`config.mk`:
```
export PLATFORM = ihp-sg13g2
export DESIGN_NAME = sync_fifo_asym
export DESIGN_NICKNAME = d
export VERILOG_FILES = /design/src/rtl/sync_fifo_asym.sv
export SDC_FILE = /design/constraint.sdc
export NUM_CORES = 2
export LEC_CHECK = 0
export BUFFER_PORTS_ARGS = -buffer_cell sg13g2_buf_4
export CELL_PAD_IN_SITES_DETAIL_PLACEMENT = 1
export CELL_PAD_IN_SITES_GLOBAL_PLACEMENT = 1
export CORE_ASPECT_RATIO = 0.9
export CORE_UTILIZATION = 35
export DETAILED_ROUTE_END_ITERATION = 6
export GPL_TIMING_DRIVEN = 0
export MAX_ROUTING_LAYER = Metal4
export PLACE_DENSITY_LB_ADDON = 0.1
export REMOVE_ABC_BUFFERS = 1
export SKIP_CTS_REPAIR_TIMING = 1
export SLEW_MARGIN = 30
export SYNTH_ARGS = -nofsm -noshare
export SYNTH_HDL_FRONTEND = slang
export SYNTH_SLANG_ARGS = --single-unit
```
`constraint.sdc`:
```
create_clock -name clk -period 1.9 [get_ports clk]
set_input_delay 0.38 -clock clk [delete_from_list [all_inputs] [get_ports clk]]
set_output_delay 0.38 -clock clk [all_outputs]
set_load 0.01 [all_outputs]
```
`src/rtl/sync_fifo_asym.sv`:
```
// sync_fifo_asym: single-clock FIFO with independent write and read beat widths.
// Narrow words pack little-endian into wide ones (lowest slice first). The
// write side is a valid/ready slave. The read side is a first-word-fall-through
// valid/ready master, fed by a prefetch engine that keeps an output buffer topped up.
//
// Ports:
//   clk, rst           single clock, synchronous active-high reset
//   flush              synchronous clear of contents (same effect as rst)
//   s_data/s_valid/s_ready   write beat, accepted when s_valid && s_ready
//   m_data/m_valid/m_ready   read beat, FWFT, consumed when m_valid && m_ready
//   level              stored narrow units, including in-flight and prefetched data
//   almost_full        level >= ALMOST_FULL_THRESH
//   almost_empty       level <= ALMOST_EMPTY_THRESH
module sync_fifo_asym #(
  parameter int unsigned WR_DATA_WIDTH       = 8,
  parameter int unsigned RD_DATA_WIDTH       = 32,
  parameter int unsigned DEPTH_LOG2          = 9,
  parameter string       OUTPUT_REG          = "TRUE",
  parameter int unsigned ALMOST_FULL_THRESH  = (1 << DEPTH_LOG2) - 4,
  parameter int unsigned ALMOST_EMPTY_THRESH = 4
) (
  input  logic                     clk,
  input  logic                     rst,
  input  logic                     flush,
  input  logic [WR_DATA_WIDTH-1:0] s_data,
  input  logic                     s_valid,
  output logic                     s_ready,
  output logic [RD_DATA_WIDTH-1:0] m_data,
  output logic                     m_valid,
  input  logic                     m_ready,
  output logic [DEPTH_LOG2:0]      level,
  output logic                     almost_full,
  output logic                     almost_empty
);

  localparam int unsigned NW       = (WR_DATA_WIDTH < RD_DATA_WIDTH) ? WR_DATA_WIDTH : RD_DATA_WIDTH;
  localparam int unsigned MW       = (WR_DATA_WIDTH > RD_DATA_WIDTH) ? WR_DATA_WIDTH : RD_DATA_WIDTH;
  localparam int unsigned WR_RATIO = WR_DATA_WIDTH / NW;
  localparam int unsigned RD_RATIO = RD_DATA_WIDTH / NW;
  localparam int unsigned WR_LOG   = $clog2(WR_RATIO);
  localparam int unsigned RD_LOG   = $clog2(RD_RATIO);
  // One of the two ratios is 1, so the sum is the log of the wide/narrow ratio.
  localparam int unsigned MAX_LOG  = WR_LOG + RD_LOG;
  localparam int unsigned CAP      = 1 << DEPTH_LOG2;
  localparam int unsigned LW       = DEPTH_LOG2 + 1;
  localparam int unsigned WAW      = DEPTH_LOG2 - WR_LOG;
  localparam int unsigned RAW      = DEPTH_LOG2 - RD_LOG;
  localparam int unsigned MAW      = DEPTH_LOG2 - MAX_LOG;
  localparam int unsigned MDEPTH   = 1 << MAW;
  localparam int unsigned LAT      = (OUTPUT_REG == "TRUE") ? 2 : 1;
  localparam int          BUF      = int'(LAT) + 1;
  localparam int unsigned CW       = 3;

  logic                     clr_c;
  logic                     wr_fire_c;
  logic                     rd_fire_c;
  logic                     issue_c;

  logic [WAW-1:0]           wr_ptr_q;
  logic [RAW-1:0]           rd_ptr_q;
  logic [LW-1:0]            level_q, level_d;
  logic                     af_q, ae_q;

  logic [MW-1:0]            mem_q [MDEPTH];

  logic                     v1_q;
  logic [RD_DATA_WIDTH-1:0] beat1_c;
  logic                     pipe_v_c;
  logic [RD_DATA_WIDTH-1:0] pipe_d_c;
  logic [CW-1:0]            inflight_c;
  logic [CW-1:0]            pending_c;

  logic [RD_DATA_WIDTH-1:0] buf_q [BUF];
  logic [RD_DATA_WIDTH-1:0] buf_d [BUF];
  logic [CW-1:0]            cnt_q, cnt_d;
  logic                     mv_q;

  assign clr_c = rst | flush;

  // Space check uses registered level only; a same-cycle read does not free room.
  assign s_ready   = !rst && !flush && ((LW'(CAP) - level_q) >= LW'(WR_RATIO));
  assign wr_fire_c = s_valid && s_ready;
  assign rd_fire_c = mv_q && m_ready;

  // Reads issued but not yet consumed: buffered beats plus beats in the RAM pipeline.
  assign pending_c = cnt_q + inflight_c;

  // Issue when one more complete beat is committed beyond everything already
  // issued, and the buffer has room counting in-flight reads and a same-cycle pop.
  assign issue_c = !clr_c
                && (32'(level_q) >= RD_RATIO * (32'(pending_c) + 32'd1))
                && ((pending_c - CW'(rd_fire_c)) < CW'(BUF));

  // RAM write port: full-word write or narrow slice write into a wide word.
  generate
    if (WR_LOG >= RD_LOG) begin : g_wr_full
      always_ff @(posedge clk) begin
        if (wr_fire_c) mem_q[wr_ptr_q] <= s_data;
      end
    end else begin : g_wr_slice
      logic [MAW-1:0]    waddr_c;
      logic [RD_LOG-1:0] wsel_c;
      assign waddr_c = wr_ptr_q[WAW-1:RD_LOG];
      assign wsel_c  = wr_ptr_q[RD_LOG-1:0];
      always_ff @(posedge clk) begin
        if (wr_fire_c) mem_q[waddr_c][wsel_c*NW +: NW] <= s_data;
      end
    end
  endgenerate

  // RAM read port: registered read; narrow reads select a slice of the wide word.
  generate
    if (RD_LOG >= WR_LOG) begin : g_rd_full
      logic [RD_DATA_WIDTH-1:0] word1_q;
      always_ff @(posedge clk) begin
        if (issue_c) word1_q <= mem_q[rd_ptr_q];
      end
      assign beat1_c = word1_q;
    end else begin : g_rd_slice
      logic [MAW-1:0]    raddr_c;
      logic [WR_LOG-1:0] rsel_c;
      logic [MW-1:0]     word1_q;
      logic [WR_LOG-1:0] sel1_q;
      assign raddr_c = rd_ptr_q[RAW-1:WR_LOG];
      assign rsel_c  = rd_ptr_q[WR_LOG-1:0];
      always_ff @(posedge clk) begin
        if (issue_c) begin
          word1_q <= mem_q[raddr_c];
          sel1_q  <= rsel_c;
        end
      end
      assign beat1_c = word1_q[sel1_q*NW +: NW];
    end
  endgenerate

  // Optional RAM output register stage.
  generate
    if (LAT == 2) begin : g_oreg
      logic                     v2_q;
      logic [RD_DATA_WIDTH-1:0] d2_q;
      always_ff @(posedge clk) begin
        if (clr_c) v2_q <= 1'b0;
        else       v2_q <= v1_q;
        d2_q <= beat1_c;
      end
      assign pipe_v_c   = v2_q;
      assign pipe_d_c   = d2_q;
      assign inflight_c = CW'(v1_q) + CW'(v2_q);
    end else begin : g_noreg
      assign pipe_v_c   = v1_q;
      assign pipe_d_c   = beat1_c;
      assign inflight_c = CW'(v1_q);
    end
  endgenerate

  // Level bookkeeping: net change of both handshakes.
  always_comb begin
    level_d = level_q;
    if (wr_fire_c) level_d = level_d + LW'(WR_RATIO);
    if (rd_fire_c) level_d = level_d - LW'(RD_RATIO);
  end

  // Output buffer: head always at index 0, pop shifts down, push lands after the tail.
  always_comb begin
    buf_d = buf_q;
    cnt_d = cnt_q;
    if (rd_fire_c) begin
      for (int i = 0; i < BUF - 1; i++) buf_d[i] = buf_q[i+1];
      buf_d[BUF-1] = '0;
      cnt_d        = cnt_q - CW'(1);
    end
    if (pipe_v_c) begin
      for (int i = 0; i < BUF; i++) begin
        if (CW'(i) == cnt_d) buf_d[i] = pipe_d_c;
      end
      cnt_d = cnt_d + CW'(1);
    end
  end

  // Control state; rst and flush both discard pointers, level, buffer and in-flight reads.
  always_ff @(posedge clk) begin
    if (clr_c) begin
      wr_ptr_q <= '0;
      rd_ptr_q <= '0;
      level_q  <= '0;
      af_q     <= 1'b0;
      ae_q     <= 1'b1;
      v1_q     <= 1'b0;
      cnt_q    <= '0;
      mv_q     <= 1'b0;
      for (int i = 0; i < BUF; i++) buf_q[i] <= '0;
    end else begin
      if (wr_fire_c) wr_ptr_q <= wr_ptr_q + WAW'(1);
      if (issue_c)   rd_ptr_q <= rd_ptr_q + RAW'(1);
      level_q <= level_d;
      af_q    <= (32'(level_d) >= ALMOST_FULL_THRESH);
      ae_q    <= (32'(level_d) <= ALMOST_EMPTY_THRESH);
      v1_q    <= issue_c;
      cnt_q   <= cnt_d;
      mv_q    <= (cnt_d != '0);
      for (int i = 0; i < BUF; i++) buf_q[i] <= buf_d[i];
    end
  end

  assign m_data       = buf_q[0];
  assign m_valid      = mv_q;
  assign level        = level_q;
  assign almost_full  = af_q;
  assign almost_empty = ae_q;

endmodule

```
==> summary.md <==
The run finished, with violations left. The checks that failed: fanout limit, setup timing. For the effective utilization at floorplan, the log shows 0.3508. For the internal power component, the log shows 181,100 µW. Pin slew with the least headroom to its limit: 1440 ps.

Top-level port count: 59. The vertical die dimension was 1.027 mm; the worst hold margin was 209.3 ps. The number of vias in the routed layout was 156,220; the placed instance count was 22,266. The placed wire-length estimate is 1064 mm.

The die is 1.138 mm wide. Each instance of the synthesized netlist takes up on average 21.74 µm². The number of flip-flops and latches in the synthesized netlist came out at 4,290. Metal4 track demand over resource in global routing: 0.002344. The layout net count is 23,429. The largest fanout on the critical path was 8. The biggest area contributor in the post-synthesis netlist is sg13g2_dfrbpq_1. The relative contribution of the clock network to total power came out at 0.417. For the cell row count, the log shows 262. The area growth from synthesis to layout is 16.67%. The max-slew violation count was 0. The path class of the tightest hold or removal check is flop to flop.

The post-detailed-route via-to-cell ratio was 6.634; the setup slack of the critical path after layout was -1571 ps. The combinational share of power was 0.012. The total length of routed wires is 1393 mm.

The tapcell count is 0. The number of max-cap violations is 0, and the instance count of the mapped netlist is 17,611. Busiest layer in global routing: Metal2. The share of Yosys cell area claimed by the top area cell type was 0.5488; the total of fill cells in the finished design was 70,438. STA classifies the critical path endpoint as a flop. Clock-pin slew was measured on the worst setup and hold paths at 20 ps. In this run the power spent charging and discharging nets is 33,750 µW. For the Metal2 layer wirelength in the final routing, the log shows 658.9 mm. Counting instances in the post-synthesis netlist gives the leading cell types as sg13g2_dfrbpq_1, sg13g2_nand2_1, sg13g2_o21ai_1. For the leakage power, the log shows 41.31 µW.

STA classifies the critical path startpoint as an input pin. The tools report the remaining max-slew budget at the tightest pin as 0.4259. Dividing the detail-routed wire length by the instance count gives 59.16 µm. The switching portion of total power came out at 0.1571. After detailed routing, the number of remaining DRC violations is 0. The register cell area after layout was 210,200 µm²; the final worst-path cycle share was 1.827. Summing all placed instances gives a cell area of 397,400 µm².

The logs give 1 for the total of warnings raised by yosys and 640 ps for the clock latency on the worst-skew pair. The number of hold-slack violations in the final timing report was 0; the number of buffers created by CTS was 734. The part of the total power dissipated in sequential elements was 0.572; the Metal2 track demand over resource was 0.3296.

The power per unit of standard cell area works out to 481.0 nW/µm². TritonCTS built the clock tree. The number of antenna violations at the first check in global routing is 145.

The worst endpoint data arrival time came out at 3960 ps. The maximum resistive drop on vdd was 45,000 µV; the number of port buffers was 58. The required time reported for the critical path endpoint came out at 2390 ps.

CTS saw 4,290 sinks. The fraction of final layout cells sized beyond drive strength 1 is 0.08827. In this run the cell area of the synthesized design comes to 382,900 µm².

The overall routing resource usage came out at 0.2030. The summed area of non-filler cells in the final layout is 446,800 µm². The sum of overflow across all layers after global routing came out at 0. The logs give 17 for the pin count of the biggest net entering global routing and 4,230 for the final-report setup violation count. The logs give 1,169,000 µm² for the die area and 676.4 mm for the length of routed Metal3 wiring. For the number of different library cells in the post-synthesis netlist, the log shows 39.

The tools report the number of global-route vias before repair as 158,575. The logs give 0.2640 for the global-route track usage on Metal3 and 1,091,000 µm² for the area of the core. The buffer levels on the longest clock path is 5.

The critical path in this run is classified as input pin to flop. sg13g2_dfrbpq_1 is the most common cell in the netlist. The first global-routing pass estimated 1794 mm of wire. The deepest level of the CTS H-tree is 7. Yosys attributes the largest share of cell area to sg13g2_dfrbpq_1, sg13g2_mux4_1, sg13g2_mux2_1.

The count of non-filler cells in the finished layout was 23,547; the wire length on Metal4 was 57.60 mm. The clock tree skew after final layout was 47.60 ps. The most used flip-flop cell after synthesis is sg13g2_dfrbpq_1.

The logs give 11 for the number of max-fanout violations in the final report and -6270 ps for the worst slack after detailed placement. Counting I/O delays and the setup requirement, the final critical path takes 3471 ps. The pre-antenna-repair detailed-routing pass consisted of 5 iterations.

The register area share after synthesis was 0.5488; the achievable clock frequency was 288.1 MHz. After layout, the design draws a total of 214,900 µW. Summing all multi-input logic gate instances after layout gives 138,400 µm². Setup repair after global routing could not meet its margin everywhere.

The antenna violation net count after detailed routing is 0, and the placer congestion estimate is 0.5303. After the first detailed-routing iteration, the DRC count stood at 11,833. Buffer type at the clock tree root: sg13g2_buf_16.
critical path, stage by stage:
cell and delay (ps):
sg13g2_buf_4 90, sg13g2_buf_1 620, sg13g2_buf_1 450, sg13g2_buf_1 430, sg13g2_buf_1 340, sg13g2_and2_1 330
sg13g2_buf_1 380, sg13g2_buf_1 360, sg13g2_buf_1 380, sg13g2_mux2_1 180
area by class of cell:
class                   instances  area share
inverters                      51   0.0008407
repair buffers               2874     0.07072
multi-input cells           11175      0.3098
flip-flops and latches       4290      0.4705
diodes                        107    0.001304
tie cells                    4290     0.06969
clock buffers                 760     0.07716
cell usage in the layout, fill, tap and decap left out, types with 184 or more instances in the layout:
cell type,n
sg13g2_tiehi,4290
sg13g2_dfrbpq_1,4275
sg13g2_nand2_1,3209
sg13g2_o21ai_1,3091
sg13g2_buf_1,1998
sg13g2_mux2_1,1681
sg13g2_buf_16,887
sg13g2_mux4_1,859
sg13g2_nand2b_1,380
sg13g2_nand3_1,374
sg13g2_buf_2,303
sg13g2_nor2_1,276
sg13g2_buf_8,231
sg13g2_buf_4,207
sg13g2_a21oi_1,185
sg13g2_nor2_2,184
final timing paths:
kind                                  start             end  slack, ps  depth (start not counted)
worst max-delay path              s_data[1]   mem_q[52][25]      -1570                         10
worst min register to register   beat1_c[8]  g_oreg.d2_q[8]        210                          0
worst max register to register  wr_ptr_q[5]   mem_q[35][13]      -1510                          9
worst min-delay path             beat1_c[8]  g_oreg.d2_q[8]        210                          0
registers in the layout, indices dropped and copies added (netlist names):
signal,count
buf_q,64
m_data,32
almost_full,1
beat1_c,32
wr_ptr_q,9
g_oreg.v2_q,1
v1_q,1
rd_ptr_q,7
cnt_q,3
level,10
g_oreg.d2_q,32
almost_empty,1
mem_q,4096
m_valid,1
kinds of logic after synthesis:
logic type / share of synthesized area
other: 0.00001895
multiplexers: 0.1653
AO/OA/AOI/OAI: 0.08889
buffers and inverters: 0.09409
flip-flops: 0.5488
AND/OR/NAND/NOR: 0.1017
XOR/XNOR: 0.001175
power by group through the flow:
stage / Combinational, µW / Sequential (µW) / Clock (µW)
global route: 2840 / 123000 / 92700
CTS: 2340 / 123000 / 89200
floorplan: 1230 / 124000 / 0
finish: 2550 / 123000 / 89500
detailed placement: 2330 / 124000 / 0
global placement: 1970 / 124000 / 0
routing by layer:
metal | vias to the layer above | share of wire
Metal3 | 4261 | 0.49
Metal2 | 78739 | 0.47
Metal4 | 0 | 0.041
Metal5 | - | 0
Metal1 | 73220 | -
through the flow:
step                utilization  setup TNS [ps]
floorplan                     -        -6695440
global placement         0.3474               -
detailed placement       0.3641        -8339610
CTS                      0.3957        -7874800
global route             0.4090        -3705710
finish                   0.4093        -3369580
No activity file was read; power rests on OpenSTA's default activity.
